This design was run with a modified .lib file in place of the original IHP SG13G2 PDK's. Gate delays, capacitances and power were changed (see the excerpt below), so these are not the results of the original IHP SG13G2. The PDK's .lef, .gds and wire RC files are unchanged.

`src/rtl/seq_serializer.sv`:
```
// Parallel-in, serial-out converter with a valid/ready input handshake and a
// one-entry holding buffer, so back-to-back words leave without a gap.
module seq_serializer #(
    parameter int DW        = 8,
    parameter bit MSB_FIRST = 1'b1
) (
    input  logic          clk,
    input  logic          rst_n,
    input  logic          clr,
    input  logic [DW-1:0] in_data,
    input  logic          in_valid,
    output logic          in_ready,
    output logic          dout,
    output logic          dout_vld,
    output logic          busy
);

    localparam int            CW       = $clog2(DW);
    localparam logic [CW-1:0] LAST_IDX = CW'(DW - 1);

    typedef enum logic {
        S_IDLE  = 1'b0,
        S_SHIFT = 1'b1
    } state_t;

    state_t        r_state;
    logic [DW-1:0] r_sh_reg;
    logic [CW-1:0] r_bit_cnt;
    logic [DW-1:0] r_hold_reg;
    logic          r_hold_full;

    state_t        w_state_nx;
    logic [DW-1:0] w_sh_nx;
    logic [CW-1:0] w_cnt_nx;
    logic [DW-1:0] w_hold_nx;
    logic          w_hold_full_nx;

    logic          w_sh_act;
    logic          w_accept;
    logic          w_last;
    logic [DW-1:0] w_shifted;

    assign w_sh_act  = (r_state == S_SHIFT);
    assign w_accept  = in_valid & ~r_hold_full;
    assign w_last    = w_sh_act & (r_bit_cnt == LAST_IDX);
    // Shift toward whichever end feeds dout, filling with zero.
    assign w_shifted = MSB_FIRST ? {r_sh_reg[DW-2:0], 1'b0} : {1'b0, r_sh_reg[DW-1:1]};

    always_ff @(posedge clk or negedge rst_n) begin
        if (!rst_n) begin
            r_state     <= S_IDLE;
            r_sh_reg    <= '0;
            r_bit_cnt   <= '0;
            r_hold_reg  <= '0;
            r_hold_full <= 1'b0;
        end else begin
            // NOTE: non-blocking assignments so every register samples the pre-edge state.
            r_state     <= w_state_nx;
            r_sh_reg    <= w_sh_nx;
            r_bit_cnt   <= w_cnt_nx;
            r_hold_reg  <= w_hold_nx;
            r_hold_full <= w_hold_full_nx;
        end
    end

    always_comb begin
        // NOTE: default every next-state value to its current value so no latch is inferred.
        w_state_nx     = r_state;
        w_sh_nx        = r_sh_reg;
        w_cnt_nx       = r_bit_cnt;
        w_hold_nx      = r_hold_reg;
        w_hold_full_nx = r_hold_full;

        if (clr) begin
            w_state_nx     = S_IDLE;
            w_cnt_nx       = '0;
            w_hold_full_nx = 1'b0;
        end else begin
            case (r_state)
                S_IDLE: begin
                    if (w_accept) begin
                        w_sh_nx    = in_data;
                        w_cnt_nx   = '0;
                        w_state_nx = S_SHIFT;
                    end
                end
                S_SHIFT: begin
                    if (w_last) begin
                        w_cnt_nx = '0;
                        if (r_hold_full) begin
                            w_sh_nx        = r_hold_reg;
                            w_hold_full_nx = 1'b0;
                        end else if (w_accept) begin
                            w_sh_nx = in_data;
                        end else begin
                            w_sh_nx    = w_shifted;
                            w_state_nx = S_IDLE;
                        end
                    end else begin
                        w_sh_nx  = w_shifted;
                        w_cnt_nx = r_bit_cnt + CW'(1);
                        if (w_accept) begin
                            w_hold_nx      = in_data;
                            w_hold_full_nx = 1'b1;
                        end
                    end
                end
                default: w_state_nx = S_IDLE;
            endcase
        end
    end

    always_comb begin
        in_ready = ~r_hold_full;
        dout_vld = w_sh_act;
        dout     = w_sh_act & (MSB_FIRST ? r_sh_reg[DW-1] : r_sh_reg[0]);
        busy     = w_sh_act | r_hold_full;
    end

endmodule

```
`config.mk`:
```
export PLATFORM = ihp-sg13g2
export DESIGN_NAME = seq_serializer
export DESIGN_NICKNAME = d
export VERILOG_FILES = /design/src/rtl/seq_serializer.sv
export SDC_FILE = /design/constraint.sdc
export NUM_CORES = 1
export LEC_CHECK = 0
export ABC_CLOCK_PERIOD_IN_PS = 1400
export BUFFER_PORTS_ARGS = -buffer_cell sg13g2_buf_2
export CAP_MARGIN = 25
export CORE_AREA = 20 20 83 86
export CTS_CLUSTER_DIAMETER = 30
export DETAILED_ROUTE_END_ITERATION = 16
export DIE_AREA = 0 0 103 106
export GPL_TIMING_DRIVEN = 0
export LIB_FILES = /design/modified/sg13g2_stdcell_typ_1p20V_25C.lib
export PLACE_DENSITY = 0.79
export SYNTH_ARGS = -nofsm -noshare
export SYNTH_HDL_FRONTEND = slang
export SYNTH_SLANG_ARGS = --single-unit
```
`constraint.sdc`:
```
create_clock -name clk -period 1.4 [get_ports clk]
set_input_delay 0.35 -clock clk [delete_from_list [all_inputs] [get_ports clk]]
set_output_delay 0.35 -clock clk [all_outputs]
set_load 0.02 [all_outputs]
```
`ihp-sg13g2_excerpts/config.mk`:
```
# Some lines of ihp-sg13g2/config.mk
# A value set with ?= is a default, which the design's own settings replace.
export DONT_USE_CELLS += \
sg13g2_lgcp_1 \
sg13g2_sighold \
sg13g2_slgcp_1 \
sg13g2_dfrbp_2
export MIN_ROUTING_LAYER    ?= Metal2
export MAX_ROUTING_LAYER    ?= Metal5
```
`ihp-sg13g2_excerpts/tech.lef`:
```
# Some lines of ihp-sg13g2/lef/sg13g2_tech.lef
LAYER Metal2
  TYPE ROUTING ;
  DIRECTION VERTICAL ;
  PITCH 0.48 ;
  WIDTH 0.20 ;
END Metal2
LAYER Metal3
  TYPE ROUTING ;
  DIRECTION HORIZONTAL ;
  PITCH 0.42 ;
  WIDTH 0.20 ;
END Metal3
LAYER Metal4
  TYPE ROUTING ;
  DIRECTION VERTICAL ;
  PITCH 0.48 ;
  WIDTH 0.20 ;
END Metal4
LAYER Metal5
  TYPE ROUTING ;
  DIRECTION HORIZONTAL ;
  PITCH 0.42 ;
  WIDTH 0.20 ;
END Metal5
# Some lines of ihp-sg13g2/lef/sg13g2_stdcell.lef
SITE CoreSite
  CLASS CORE ;
  SIZE 0.48 BY 3.78 ;
END CoreSite
```
`ihp-sg13g2_excerpts/setRC.tcl`:
```
# Some lines of ihp-sg13g2/setRC.tcl
# Resistance in kohm and capacitance in pF, per um of wire. Final timing uses extracted values instead.
set_layer_rc -layer Metal2 -resistance 2.53519E-03 -capacitance 1.69121E-04
set_layer_rc -layer Metal3 -resistance 1.54329E-03 -capacitance 1.82832E-04
set_layer_rc -layer Metal4 -resistance 6.31424E-04 -capacitance 1.66454E-04
set_layer_rc -layer Metal5 -resistance 6.84051E-04 -capacitance 8.57431E-05
set_wire_rc -signal -resistance 2.07259E-03 -capacitance 1.73072E-04
set_wire_rc -clock -resistance 2.48603E-03 -capacitance 1.44812E-04
```
`ihp-sg13g2_excerpts/modified/cells.lib`:
```
/* Modified .lib (not the original IHP SG13G2 values) */
/* Excerpt of the modified library that the flow read. Cells: for some kinds of gate, the type with
   the most total area after synthesis of run 1. It also covers part of the worst setup path after
   synthesis of run 1. Some of that path's arcs have their delay table, with only the index points
   near the path's slews and loads. Of an arc's conditions, only those that set its delay on the
   path are kept. Further tables are examples, with their first few index points only. Other cells,
   attributes and tables are omitted. */
/* /design/modified/sg13g2_stdcell_typ_1p20V_25C.lib (modified) */
library (sg13g2_stdcell_typ_1p20V_25C) {
  delay_model : table_lookup;
  capacitive_load_unit (1,pf);
  leakage_power_unit : "1pW";
  time_unit : "1ns";
  voltage_unit : "1V";
  nom_voltage : 1.2;
  power_lut_template (POWER_7x7ds1) {
    variable_1 : input_transition_time;
    variable_2 : total_output_net_capacitance;
  }
  lu_table_template (TIMING_DELAY_7x7ds1) {
    variable_1 : input_net_transition;
    variable_2 : total_output_net_capacitance;
  }
  power_lut_template (passive_POWER_7x1ds1) {
    variable_1 : input_transition_time;
  }
  cell (sg13g2_a21oi_2) {
    area : 14.5152;
    pin (Y) {
      direction : "output";
      function : "!((A1*A2)+B1)";
      timing () {
        related_pin : "B1";
        timing_sense : negative_unate;
        timing_type : combinational;
        when : "(A1 * !A2)";
        cell_rise (TIMING_DELAY_7x7ds1) {
          index_1 ("0.174, 0.3294, 0.6408");
          index_2 ("0.001, 0.0468, 0.078");
          values ( \
            "0.103896, 0.315309, 0.432841", \
            "0.130209, 0.391537, 0.520033", \
            "0.166026, 0.508133, 0.665564" \
          );
        }
      }
    }
    pin (A1) {
      direction : "input";
      capacitance : 0.0065106;
      rise_capacitance : 0.00644908;
      fall_capacitance : 0.00657212;
    }
    pin (A2) {
      direction : "input";
      capacitance : 0.00680991;
      rise_capacitance : 0.00691192;
      fall_capacitance : 0.0067079;
    }
    pin (B1) {
      direction : "input";
      capacitance : 0.00631692;
      rise_capacitance : 0.00647545;
      fall_capacitance : 0.00615839;
    }
  }
  cell (sg13g2_a221oi_1) {
    area : 14.5152;
    cell_leakage_power : 74.1923;
    pin (Y) {
      direction : "output";
      function : "!((A1*A2)+(B1*B2)+C1)";
    }
    pin (A1) {
      direction : "input";
      capacitance : 0.00332254;
      rise_capacitance : 0.0032942;
      fall_capacitance : 0.00335087;
    }
    pin (A2) {
      direction : "input";
      capacitance : 0.00336277;
      rise_capacitance : 0.00341685;
      fall_capacitance : 0.00330869;
    }
    pin (B1) {
      direction : "input";
      capacitance : 0.00327547;
      rise_capacitance : 0.00326616;
      fall_capacitance : 0.00328479;
    }
    pin (B2) {
      direction : "input";
      capacitance : 0.00338306;
      rise_capacitance : 0.00345548;
      fall_capacitance : 0.00331065;
    }
    pin (C1) {
      direction : "input";
      capacitance : 0.00319861;
      rise_capacitance : 0.00328537;
      fall_capacitance : 0.00311184;
    }
  }
  cell (sg13g2_and2_1) {
    area : 9.072;
    cell_leakage_power : 96.327;
    pin (X) {
      direction : "output";
      function : "(A*B)";
      timing () {
        related_pin : "A";
        timing_sense : positive_unate;
        timing_type : combinational;
        cell_rise (TIMING_DELAY_7x7ds1) {
          index_1 ("0.0186, 0.0966, 0.174");
          index_2 ("0.001, 0.0234, 0.039");
          values ( \
            "0.0881757, 0.179659, 0.237784", \
            "0.130988, 0.223766, 0.28179", \
            "0.159083, 0.252959, 0.311284" \
          );
        }
      }
    }
    pin (A) {
      direction : "input";
      capacitance : 0.0021866;
      rise_capacitance : 0.00218816;
      fall_capacitance : 0.00218504;
    }
    pin (B) {
      direction : "input";
      capacitance : 0.00218106;
      rise_capacitance : 0.00222697;
      fall_capacitance : 0.00213516;
    }
  }
  cell (sg13g2_buf_8) {
    area : 23.5872;
    cell_leakage_power : 332.491;
    pin (X) {
      direction : "output";
      function : "A";
      timing () {
        related_pin : "A";
        timing_sense : positive_unate;
        timing_type : combinational;
        cell_rise (TIMING_DELAY_7x7ds1) {
          index_1 ("0.0966, 0.174, 0.3294");
          index_2 ("0.001, 0.1872, 0.312");
          values ( \
            "0.0852474, 0.152602, 0.192386", \
            "0.107631, 0.176773, 0.216471", \
            "0.139998, 0.213201, 0.252578" \
          );
        }
      }
    }
    pin (A) {
      direction : "input";
      capacitance : 0.00830881;
      rise_capacitance : 0.00844758;
      fall_capacitance : 0.00817004;
    }
  }
  cell (sg13g2_dfrbpq_1) {
    area : 48.9888;
    cell_leakage_power : 316.52;
    pin (Q) {
      direction : "output";
      function : "IQ";
      timing () {
        related_pin : "CLK";
        timing_sense : non_unate;
        timing_type : rising_edge;
        cell_rise (TIMING_DELAY_7x7ds1) {
          index_1 ("0.0186, 0.0966, 0.174");
          index_2 ("0.0234, 0.039");
          values ( \
            "0.214909, 0.256926", \
            "0.251911, 0.29404", \
            "0.276693, 0.318811" \
          );
        }
      }
    }
    pin (CLK) {
      direction : "input";
      capacitance : 0.00288047;
      rise_capacitance : 0.00308812;
      fall_capacitance : 0.0026382;
      internal_power () {
        rise_power (passive_POWER_7x1ds1) {
          index_1 ("0.0186, 0.0966");
          values ( \
            "0.0143608, 0.0138587" \
          );
        }
      }
    }
    pin (D) {
      direction : "input";
      capacitance : 0.0014764;
      rise_capacitance : 0.00146591;
      fall_capacitance : 0.00148691;
    }
    pin (RESET_B) {
      direction : "input";
      capacitance : 0.00529013;
      rise_capacitance : 0.00530045;
      fall_capacitance : 0.00528152;
    }
    ff (IQ,IQN) {
      clear : "RESET_B'";
      clocked_on : "CLK";
      next_state : "D";
    }
  }
  cell (sg13g2_inv_1) {
    area : 5.4432;
    cell_leakage_power : 39.062;
    pin (Y) {
      direction : "output";
      function : "!(A)";
      timing () {
        related_pin : "A";
        timing_sense : negative_unate;
        timing_type : combinational;
        cell_rise (TIMING_DELAY_7x7ds1) {
          index_1 ("0.0186, 0.0966");
          index_2 ("0.001, 0.0234, 0.039");
          values ( \
            "0.0248833, 0.102725, 0.155046", \
            "0.0481984, 0.154129, 0.208534" \
          );
        }
      }
    }
    pin (A) {
      direction : "input";
      capacitance : 0.00364166;
      rise_capacitance : 0.00370738;
      fall_capacitance : 0.00357595;
    }
  }
  cell (sg13g2_mux2_1) {
    area : 18.144;
    cell_leakage_power : 142.877;
    pin (X) {
      direction : "output";
      function : "(!S*A0)+(S*A1)";
      timing () {
        related_pin : "A0";
        timing_sense : positive_unate;
        timing_type : combinational;
        cell_rise (TIMING_DELAY_7x7ds1) {
          index_1 ("0.0186, 0.0966, 0.174");
          index_2 ("0.001, 0.0234, 0.039");
          values ( \
            "0.0769849, 0.1458, 0.189055", \
            "0.111591, 0.18073, 0.22408", \
            "0.13514, 0.20515, 0.248638" \
          );
        }
      }
      internal_power () {
        related_pin : "S";
        rise_power (POWER_7x7ds1) {
          index_1 ("0.0186, 0.0966, 0.174");
          index_2 ("0.001, 0.0234");
          values ( \
            "0.00825986, 0.00860621", \
            "0.00817674, 0.00850552", \
            "0.00814835, 0.0084127" \
          );
        }
      }
    }
    pin (A0) {
      direction : "input";
      capacitance : 0.00314202;
      rise_capacitance : 0.00319;
      fall_capacitance : 0.00309403;
    }
    pin (A1) {
      direction : "input";
      capacitance : 0.00325961;
      rise_capacitance : 0.0033074;
      fall_capacitance : 0.00321182;
    }
    pin (S) {
      direction : "input";
      capacitance : 0.00570685;
      rise_capacitance : 0.00575915;
      fall_capacitance : 0.00565455;
    }
  }
  cell (sg13g2_nand4_1) {
    area : 10.8864;
    cell_leakage_power : 52.1959;
    pin (Y) {
      direction : "output";
      function : "!(A*B*C*D)";
      timing () {
        related_pin : "A";
        timing_sense : negative_unate;
        timing_type : combinational;
        cell_fall (TIMING_DELAY_7x7ds1) {
          index_1 ("0.0186, 0.0966, 0.174");
          index_2 ("0.001, 0.0234");
          values ( \
            "0.0788562, 0.32597", \
            "0.114932, 0.371911", \
            "0.14035, 0.417788" \
          );
        }
      }
    }
    pin (A) {
      direction : "input";
      capacitance : 0.00267006;
      rise_capacitance : 0.0026993;
      fall_capacitance : 0.00264081;
    }
    pin (B) {
      direction : "input";
      capacitance : 0.00279962;
      rise_capacitance : 0.00288949;
      fall_capacitance : 0.00270973;
    }
    pin (C) {
      direction : "input";
      capacitance : 0.00281704;
      rise_capacitance : 0.00291873;
      fall_capacitance : 0.00271534;
    }
    pin (D) {
      direction : "input";
      capacitance : 0.00278939;
      rise_capacitance : 0.00290278;
      fall_capacitance : 0.002676;
    }
  }
  cell (sg13g2_nor2_1) {
    area : 7.2576;
    cell_leakage_power : 63.0219;
    pin (Y) {
      direction : "output";
      function : "!(A+B)";
      timing () {
        related_pin : "A";
        timing_sense : negative_unate;
        timing_type : combinational;
        cell_rise (TIMING_DELAY_7x7ds1) {
          index_1 ("0.0186, 0.0966");
          index_2 ("0.001, 0.0234, 0.039");
          values ( \
            "0.0423674, 0.174646, 0.265323", \
            "0.0662667, 0.20608, 0.297062" \
          );
        }
      }
      internal_power () {
        related_pin : "B";
        rise_power (POWER_7x7ds1) {
          index_1 ("0.0186, 0.0966");
          index_2 ("0.001, 0.0234, 0.039");
          values ( \
            "0.00184645, 0.0021918, 0.00219388", \
            "0.00177749, 0.00198243, 0.00201179" \
          );
        }
      }
    }
    pin (A) {
      direction : "input";
      capacitance : 0.00319271;
      rise_capacitance : 0.00316279;
      fall_capacitance : 0.00322264;
    }
    pin (B) {
      direction : "input";
      capacitance : 0.00306501;
      rise_capacitance : 0.00314241;
      fall_capacitance : 0.00298761;
    }
  }
  cell (sg13g2_o21ai_1) {
    area : 9.072;
    cell_leakage_power : 112.71;
    pin (Y) {
      direction : "output";
      function : "!((A1+A2)*B1)";
      timing () {
        related_pin : "A2";
        timing_sense : negative_unate;
        timing_type : combinational;
        cell_fall (TIMING_DELAY_7x7ds1) {
          index_1 ("0.0966, 0.174, 0.3294");
          index_2 ("0.001, 0.0234");
          values ( \
            "0.0750787, 0.202489", \
            "0.0903256, 0.237182", \
            "0.108362, 0.293051" \
          );
        }
      }
    }
    pin (A1) {
      direction : "input";
      capacitance : 0.00273096;
      rise_capacitance : 0.00280599;
      fall_capacitance : 0.00265593;
    }
    pin (A2) {
      direction : "input";
      capacitance : 0.00270589;
      rise_capacitance : 0.00285731;
      fall_capacitance : 0.00255446;
    }
    pin (B1) {
      direction : "input";
      capacitance : 0.0025998;
      rise_capacitance : 0.00267269;
      fall_capacitance : 0.00252691;
    }
  }
  cell (sg13g2_or2_1) {
    area : 9.072;
    cell_leakage_power : 75.8307;
    pin (X) {
      direction : "output";
      function : "(A+B)";
      timing () {
        related_pin : "A";
        timing_sense : positive_unate;
        timing_type : combinational;
        cell_rise (TIMING_DELAY_7x7ds1) {
          index_1 ("0.0186, 0.0966, 0.174");
          index_2 ("0.001, 0.0234");
          values ( \
            "0.0445297, 0.0966494", \
            "0.073889, 0.126422", \
            "0.0928226, 0.146043" \
          );
        }
      }
    }
    pin (A) {
      direction : "input";
      capacitance : 0.0021725;
      rise_capacitance : 0.00216418;
      fall_capacitance : 0.00218081;
    }
    pin (B) {
      direction : "input";
      capacitance : 0.00202147;
      rise_capacitance : 0.00206708;
      fall_capacitance : 0.00197584;
    }
  }
  cell (sg13g2_xnor2_1) {
    area : 14.5152;
    cell_leakage_power : 89.5928;
    pin (Y) {
      direction : "output";
      function : "!(A^B)";
      timing () {
        related_pin : "A";
        timing_sense : non_unate;
        timing_type : combinational;
        cell_rise (TIMING_DELAY_7x7ds1) {
          index_1 ("0.0186, 0.0966, 0.174");
          index_2 ("0.001, 0.0234");
          values ( \
            "0.0707149, 0.24234", \
            "0.106519, 0.284158", \
            "0.128761, 0.320277" \
          );
        }
      }
    }
    pin (A) {
      direction : "input";
      capacitance : 0.00573423;
      rise_capacitance : 0.00576808;
      fall_capacitance : 0.00570037;
    }
    pin (B) {
      direction : "input";
      capacitance : 0.00519008;
      rise_capacitance : 0.0052118;
      fall_capacitance : 0.00516835;
    }
  }
}
```
(results with the modified .lib)
# The excerpt's cells in the synthesized netlist of run 1
# synth_cell_usage
cell	count	total_area_um2
dfrbpq_1	21	1028.8
mux2_1	8	145.2
nor2_1	17	123.4
a221oi_1	7	101.6
o21ai_1	9	81.6
or2_1	7	63.5
nand4_1	3	32.7
buf_8	1	23.6
inv_1	4	21.8
a21oi_2	1	14.5
xnor2_1	1	14.5
and2_1	1	9.1
other types (14)	25	235.8
total	105	1896.0

# Slew, load and delay along the worst setup path after synthesis of run 1
# No wires, ideal clock.
# synth_launch
path_kind	reg-to-reg
launch_clock_arrival_ns	0.0000
# synth_path_arcs
cell	arc	edge_in_out	in_slew_ns	output_load_pF	cell_delay_ns
dfrbpq_1	CLK -> Q	rise -> rise	0.0000	0.0284	0.2197
buf_8	A -> X	rise -> rise	0.1196	0.0344	0.1041
nand4_1	A -> Y	rise -> fall	0.0317	0.0097	0.1819
a21oi_2	B1 -> Y	fall -> rise	0.2018	0.0200	0.2000
o21ai_1	A2 -> Y	rise -> fall	0.1698	0.0033	0.1045
a221oi_1	A2 -> Y	fall -> rise	0.0590	0.0015	0.1772
# synth_capture
t_arrival_ns	0.9875
t_required_ns	1.2572
slack_ns	0.2697

(results with the modified .lib)
==> results of run 1 <==
## final cells by class
| class | instances | share of cell area [%] |
|---|---|---|
| Inverter | 5 | 1.30 |
| Clock buffer | 8 | 3.24 |
| Multi-Input combinational cell | 75 | 35.3 |
| Timing Repair Buffer | 30 | 12.1 |
| Buffer | 4 | 2.11 |
| Sequential cell | 21 | 45.9 |
## synth_stat cells
master     n
nor2_1    17
a221oi_1   7
a21oi_2    1
nor3_1     3
nor2b_1    2
nor2_2     1
xnor2_1    1
mux2_1     8
buf_2      1
nand2_1    3
nand2b_2   1
xor2_1     1
a21oi_1    4
nand4_1    3
nand3_1    2
dfrbpq_1  21
a22oi_1    2
nand2b_1   1
buf_8      1
buf_1      2
inv_1      4
or2_1      7
inv_2      1
and2_1     1
o21ai_1    9
a21o_1     1
## power by group
| group | internal, mW | switching (mW) |
|---|---|---|
| clock network | 0.137 | 0.136 |
| logic | 0.0971 | 0.0851 |
| registers | 1.23 | 0.0379 |
| total | 1.47 | 0.259 |
## per-layer routing
metal / track usage (%) / vias up / routed length (um)
Metal3: 6.62 / 26 / 1440
Metal4: 0 / 0 / 96
Metal5: 0 / - / 0
Metal1: - / 462 / -
Metal2: 13.5 / 411 / 1920
## metrics by stage
step	instances	TNS [ps]	total power, mW	util, %	setup WS, ps
global placement	120	0	1.45	53.8	98.9
detailed placement	126	-247	1.47	55.0	-50.2
floorplan	105	0	1.40	-	270
global route	143	0	1.78	59.3	3.20
CTS	137	0	1.73	57.9	31.4
finish	143	0	1.73	59.3	116
## cells by family after synthesis
group	synth area share, %
flip-flops	54.3
multiplexers	7.66
AND/OR/NAND/NOR	18.4
XOR/XNOR	1.53
AO/OA/AOI/OAI	14.2
buffers and inverters	4.02
## placed cells by master, fill, tap and decap left out, types with 3 or more instances in the layout
master	count
buf_2	25
dfrbpq_1	21
nor2_1	17
buf_1	14
o21ai_1	9
mux2_1	8
or2_1	7
a221oi_1	7
inv_1	4
a21oi_1	4
nand2_1	3
nor3_1	3
nand4_1	3
## how the worst max path moves through the flow
stage,start,to
6_report,dout_vld,r_sh_reg[5]
4_1_cts,dout_vld,r_hold_reg[3]
5_1_grt,dout_vld,r_sh_reg[3]
2_1_floorplan,dout_vld,r_sh_reg[1]
3_3_place_gp,in_valid,r_sh_reg[2]
3_5_place_dp,dout_vld,r_sh_reg[3]
## repair_timing
item / CTS / global route
setup buffers: 3 / 6
pin swaps: 1 / 2
setup endpoints to repair: 7 / 15
gates resized for setup: 0 / 1
==> run metrics, run 1 <==
run status complete, no violations; die area 0.0109 mm^2; wire per inst 24.1 um; reg2reg end r_sh_reg[5]; first-pass GRT wire length 5.64 mm; dpl cell area 0.00208 mm^2; GRT Residual Overflow 0; Clock transition at path regs 60 ps; hold slack final 313 ps; Starting Density 50.2%; Hold Fails Final Rpt 0; clk buf depth 2; fin. max-slew vios 0; Worst Tran Pin Value 400 ps; final setup violation count 0; vias in the first global route 943; post-synth cell types 26; share of cells above drive strength 1 22.4%; register area share after synthesis 54.3%; CTS Buf Count 5; worst reg2reg setup slack 120 ps; clk_skew 10.8 ps; GP Congestion 0.473; Worst-Skew Late Latency 190 ps; RSZ-0062 raised after global routing false; drt initial violations 75; synthesized instance count 105; Via Count 899; design area 0.00224 mm^2; tap cells 0; highest fanout seen on the critical path 8; worst path cell trace buf_8, buf_2, inv_2, a21o_1, buf_1, buf_1, nor2_1, a221oi_1; DRC viols 0; Post-DRT Antenna Nets 0; cell mode on critical path buf_1; largest net degree at the start of global routing 9; num ports 16; Power Dens Cells 771 mW/mm^2; Syn Std Cell Area 0.00190 mm^2; leading area contributor after synthesis dfrbpq_1; slowest stage delay, CP 190 ps; Core Area 0.00377 mm^2; Avg Inst Size Synth 18.1 um^2; multi-input logic area 791 um^2; Die H 106 um; Period minus WS final 1280 ps; WP data required 1430 ps; All-Layer GR Usage 4.76%; Yosys top cell area share 54.3%; kind of critical path reg -> reg; cts hold-fix bufs 0; Hold Path Depth 1; Root Driver buf_2; RR Startpoint dout_vld; Yosys warning count 1; post-detail-place hpwl 2.52 mm; Slew headroom 84.1%; Horiz. Die Dim 103 um; element type at the critical path end register; Via density 6.29; CTS tree built; Routed WL 3.45 mm; peak supply drop 5.26 mV; Num Clock Sinks 21; initial antenna violation count 0; antenna diode count 0; CP Launch Type register; floorplan row count 16; Final nets 154; Yosys reg bits 21; max-cap viol count 0; Final period util 91.7%; CP Buf/Inv Count 5; CP top delay family buffers and inverters; Reg2Reg Depth 8; top post-synthesis cells by area dfrbpq_1 54%, mux2_1 7.7%, nor2_1 6.5%; drt first pass iters 4; # fillers 222; max-fanout violation count 0; FF+latch area 0.00103 mm^2; worst path arrival time 1310 ps; Min-Delay Endpoint r_hold_reg[6]; # port buffers 15; leakage 79.3 nW; CP max-delay cell dfrbpq_1; min-delay worst type reg -> reg; area grow syn2layout 18.1%; CTS H-tree lvls 2; HP Start r_hold_reg[6]; CP Depth 8; fmax 779 MHz; Post-Syn Nets 117
Note: power is estimated with default switching activity, not from simulation.
==> inputs of run 2 (changes only) <==
- ABC_CLOCK_PERIOD_IN_PS: 1400 -> 1300
- clock period: 1.4 -> 1.3 ns (I/O delays scaled with it)
(results with the modified .lib)
==> run metrics, run 2 (synthesis results as in run 1) <==
GP Congestion 0.473; Reg2Reg Depth 8; CTS Buf Count 5; Num Clock Sinks 21; share of cells above drive strength 1 24.5%; worst path arrival time 1220 ps; Power Dens Cells 825 mW/mm^2; num ports 16; DRC viols 0; Root Driver buf_2; drt first pass iters 4; Period minus WS final 1190 ps; post-detail-place hpwl 2.52 mm; crit path from dout_vld; clk_skew 8.77 ps; GRT Residual Overflow 0; max-cap viol count 0; antenna diode count 0; WP data required 1330 ps; cts hold-fix bufs 0; final setup violation count 0; hold slack final 313 ps; # fillers 214; min-delay worst type reg -> reg; leakage 79.8 nW; tap cells 0; kind of critical path reg -> reg; largest net degree at the start of global routing 9; floorplan row count 16; fin. max-slew vios 0; drt initial violations 86; FF+latch area 0.00103 mm^2; CP Launch Type register; Post-DRT Antenna Nets 0; RR Startpoint dout_vld; clk buf depth 2; Hold Fails Final Rpt 0; Slew headroom 91.3%; CP endpoint r_sh_reg[6]; vias in the first global route 947; most common library cell in the layout ignoring fill and taps buf_2; # port buffers 15; peak supply drop 5.66 mV; highest fanout seen on the critical path 8; multi-input logic area 797 um^2; die area 0.0109 mm^2; element type at the critical path end register; Starting Density 50.2%; Worst-Skew Late Latency 180 ps; Final period util 91.8%; Clock transition at path regs 60 ps; fin util 59.7%; Via Count 920; commonest non-fill, non-tap cells in the layout 25 x buf_2, 20 x dfrbpq_1, 17 x nor2_1; Core Area 0.00377 mm^2; RSZ-0062 raised after global routing false; reg2reg end r_sh_reg[6]; Via density 6.43; wire per inst 23.9 um; Die H 106 um; Routed WL 3.42 mm; run status complete, no violations; area grow syn2layout 18.9%; CTS tree built; Worst Tran Pin Value 219 ps; worst reg2reg setup slack 110 ps; initial antenna violation count 0; CTS H-tree lvls 2; Final nets 154; first-pass GRT wire length 5.68 mm; Horiz. Die Dim 103 um; fmax 838 MHz; All-Layer GR Usage 4.79%; max-fanout violation count 0
## run 2: cell types whose count changed in the layout (fill, tap and decap cells not counted)
cell / delta
a21oi_2: +1
a21oi_1: -1
dfrbpq_1: -1
buf_1: -1
dfrbpq_2: +1
buf_4: +1
## run 2: layout make-up
class / instances / share of cell area, %
repair buffers: 30 / 12.3
multi-input cells: 75 / 35.3
clock buffers: 8 / 3.22
flip-flops and latches: 21 / 45.7
inverters: 5 / 1.29
plain buffers: 4 / 2.09
## run 2: metrics by stage
| stage | setup TNS, ps | cell area, um^2 | instances | power [mW] | setup slack, ps |
|---|---|---|---|---|---|
| after global placement | 0 | 2030 | 120 | 1.56 | 23.9 |
| after CTS | 0 | 2200 | 138 | 1.86 | 15.3 |
| after global routing | 0 | 2250 | 143 | 1.92 | 3.71 |
| final | 0 | 2250 | 143 | 1.86 | 107 |
| after floorplan | 0 | 1900 | 105 | 1.51 | 170 |
| after detailed placement | -1220 | 2080 | 126 | 1.58 | -150 |
## run 2: layer usage
| metal | wire (um) | track usage [%] |
|---|---|---|
| Metal5 | 20 | 0 |
| Metal4 | 259 | 0 |
| Metal3 | 1380 | 6.65 |
| Metal2 | 1770 | 13.6 |
## run 2: report_power, final
| part | switching (mW) | total, mW | internal (mW) |
|---|---|---|---|
| Combinational | 0.0917 | 0.197 | 0.106 |
| Sequential | 0.0408 | 1.37 | 1.33 |
| Clock | 0.145 | 0.292 | 0.147 |
| Total | 0.278 | 1.86 | 1.58 |
## run 2: critical path: stages (launching register included)
cell and delay, ps:
dfrbpq_2 200, buf_8 70, buf_4 90, nand4_1 110, buf_1 110, a21oi_2 100
buf_8 90, o21ai_1 70, a221oi_1 200
## run 2: worst min path at each step
| stage | from | endpoint | slack, ps | depth (start not counted) |
|---|---|---|---|---|
| floorplan | r_sh_reg[0] | r_sh_reg[0] | 280 | 2 |
| global placement | r_sh_reg[0] | r_sh_reg[0] | 290 | 2 |
| detailed placement | r_hold_reg[6] | r_hold_reg[6] | 300 | 1 |
| CTS | clr | r_bit_cnt[1] | 310 | 2 |
| global route | in_data[1] | r_hold_reg[1] | 310 | 2 |
| finish | r_hold_reg[6] | r_hold_reg[6] | 310 | 1 |
## run 2: what timing repair did
item / 4_1_cts / 5_1_grt
endpoints found under the setup margin: 16 / 8
pin swaps: 3 / 4
setup buffers: 4 / 5
resized for setup: 1 / 4
==> inputs of run 3 (changes only) <==
- GPL_TIMING_DRIVEN: 0 -> not set
(results with the modified .lib)
==> run metrics, run 3 (synthesis results as in run 1) <==
run status complete, no violations; clk_skew 10.3 ps; highest fanout seen on the critical path 7; initial antenna violation count 0; worst reg2reg setup slack 90 ps; setup TNS 0 ps; Post-Place Cells 133; Comb pwr share 10.5%; first-pass GRT wire length 5.59 mm; leakage 84.3 nW; WP data required 1340 ps; Routed WL 3.44 mm; CTS tree built; Min-Delay Endpoint r_bit_cnt[2]; dpl cell area 0.00211 mm^2; HP Start clr; commonest non-fill, non-tap cells in the layout 24 x buf_2, 21 x dfrbpq_1, 17 x nor2_1; drt first pass iters 4; Power Dens Cells 847 mW/mm^2; Root Driver buf_2; worst path arrival time 1250 ps; DRC viols 0; fin util 57.8%; fmax 829 MHz; Layout Cells excl Fill 141; Pint 1.57 mW; cts hold-fix bufs 0; Core Area 0.00377 mm^2; CP Launch Type register; P_sw 0.275 mW; floorplan row count 16; peak supply drop 4.21 mV; Period minus WS final 1210 ps; max-fanout violation count 0; Net Sw Frac 14.9%; design area 0.00218 mm^2; most common library cell in the layout ignoring fill and taps buf_2; clk buf depth 2; min-delay worst type in -> reg; reg2reg end r_sh_reg[3]; Starting Density 50.2%; Die H 106 um; Horiz. Die Dim 103 um; Reg2Reg Depth 5; die area 0.0109 mm^2; Clock transition at path regs 60 ps; clock network power share 15.6%; drt initial violations 51; fin. max-slew vios 0; num ports 16; Final period util 92.8%; final setup violation count 0; # port buffers 15; GP Congestion 0.470; postcts setup bufs 0; Hold Fails Final Rpt 0; register share of total power 73.9%; max-cap viol count 0; kind of critical path reg -> reg; CTS H-tree lvls 2; RR Startpoint r_bit_cnt[0]; Slew headroom 92.5%; RSZ-0062 raised after global routing false; Num Clock Sinks 21; element type at the critical path end register; antenna diode count 0; Final nets 152; Worst Tran Pin Value 188 ps; vias in the first global route 945; largest net degree at the start of global routing 9; wire per inst 24.4 um; Worst-Skew Late Latency 180 ps; Via density 6.29; Hold Path Depth 2; share of cells above drive strength 1 19.9%; Via Count 887; GRT Residual Overflow 0; tap cells 0; Post-DRT Antenna Nets 0; area grow syn2layout 15.1%; post-detail-place hpwl 2.67 mm; CTS-repair resized insts 0; CTS Buf Count 5; All-Layer GR Usage 4.69%
[run 3: cell types whose count changed in the layout (fill, tap and decap cells not counted)]
| cell | change |
|---|---|
| buf_1 | +3 |
| buf_4 | -2 |
| buf_8 | -2 |
| a21oi_1 | +1 |
| a21oi_2 | -1 |
| buf_2 | -1 |
| dfrbpq_1 | +1 |
| dfrbpq_2 | -1 |
[run 3: power by group through the flow]
stage	combinational (mW)	sequential, mW	clock (mW)
2_1_floorplan	0.128	1.38	0
3_3_place_gp	0.186	1.38	0
3_5_place_dp	0.191	1.39	0
4_1_cts	0.195	1.37	0.294
5_1_grt	0.215	1.37	0.319
6_report	0.193	1.37	0.288
[run 3: final cells by class]
class | instances | area (um^2)
Timing Repair Buffer | 32 | 261
Fill cell | 206 | 1590
Multi-Input combinational cell | 75 | 791
Inverter | 5 | 29.0
Sequential cell | 21 | 1030
Clock buffer | 8 | 72.6
[run 3: metrics by stage]
| step | power [mW] | hold slack, ps | worst slack, ps |
|---|---|---|---|
| detailed placement | 1.58 | 303 | 64.9 |
| CTS | 1.86 | 312 | 122 |
| global route | 1.91 | 305 | 3.16 |
| floorplan | 1.51 | 275 | 170 |
| finish | 1.85 | 313 | 93.5 |
| global placement | 1.57 | 292 | 100 |
[run 3: worst max-delay path: stages, from the launching register on]
cell and delay [ps]:
dfrbpq_1 200, buf_1 130, nand3_1 200, o21ai_1 220
buf_1 190, a221oi_1 130
[run 3: how the worst max path moves through the flow]
stage	from	endpoint	slack [ps]	depth (start not counted)
global route	r_bit_cnt[0]	r_sh_reg[3]	3	5
global placement	in_valid	r_sh_reg[1]	100	6
CTS	r_bit_cnt[0]	r_sh_reg[3]	120	5
detailed placement	in_valid	r_sh_reg[6]	60	6
finish	r_bit_cnt[0]	r_sh_reg[3]	90	5
floorplan	dout_vld	r_sh_reg[1]	170	5
[run 3: metal layers]
metal   part of all wire, %  vias up  GRT usage (%)  routed length, um
Metal2                   55      401           12.8               1890
Metal1                    -      457              -                  -
Metal5                    0        -              0                  0
Metal4                  3.0        0              0                102
Metal3                   42       29           6.85               1440
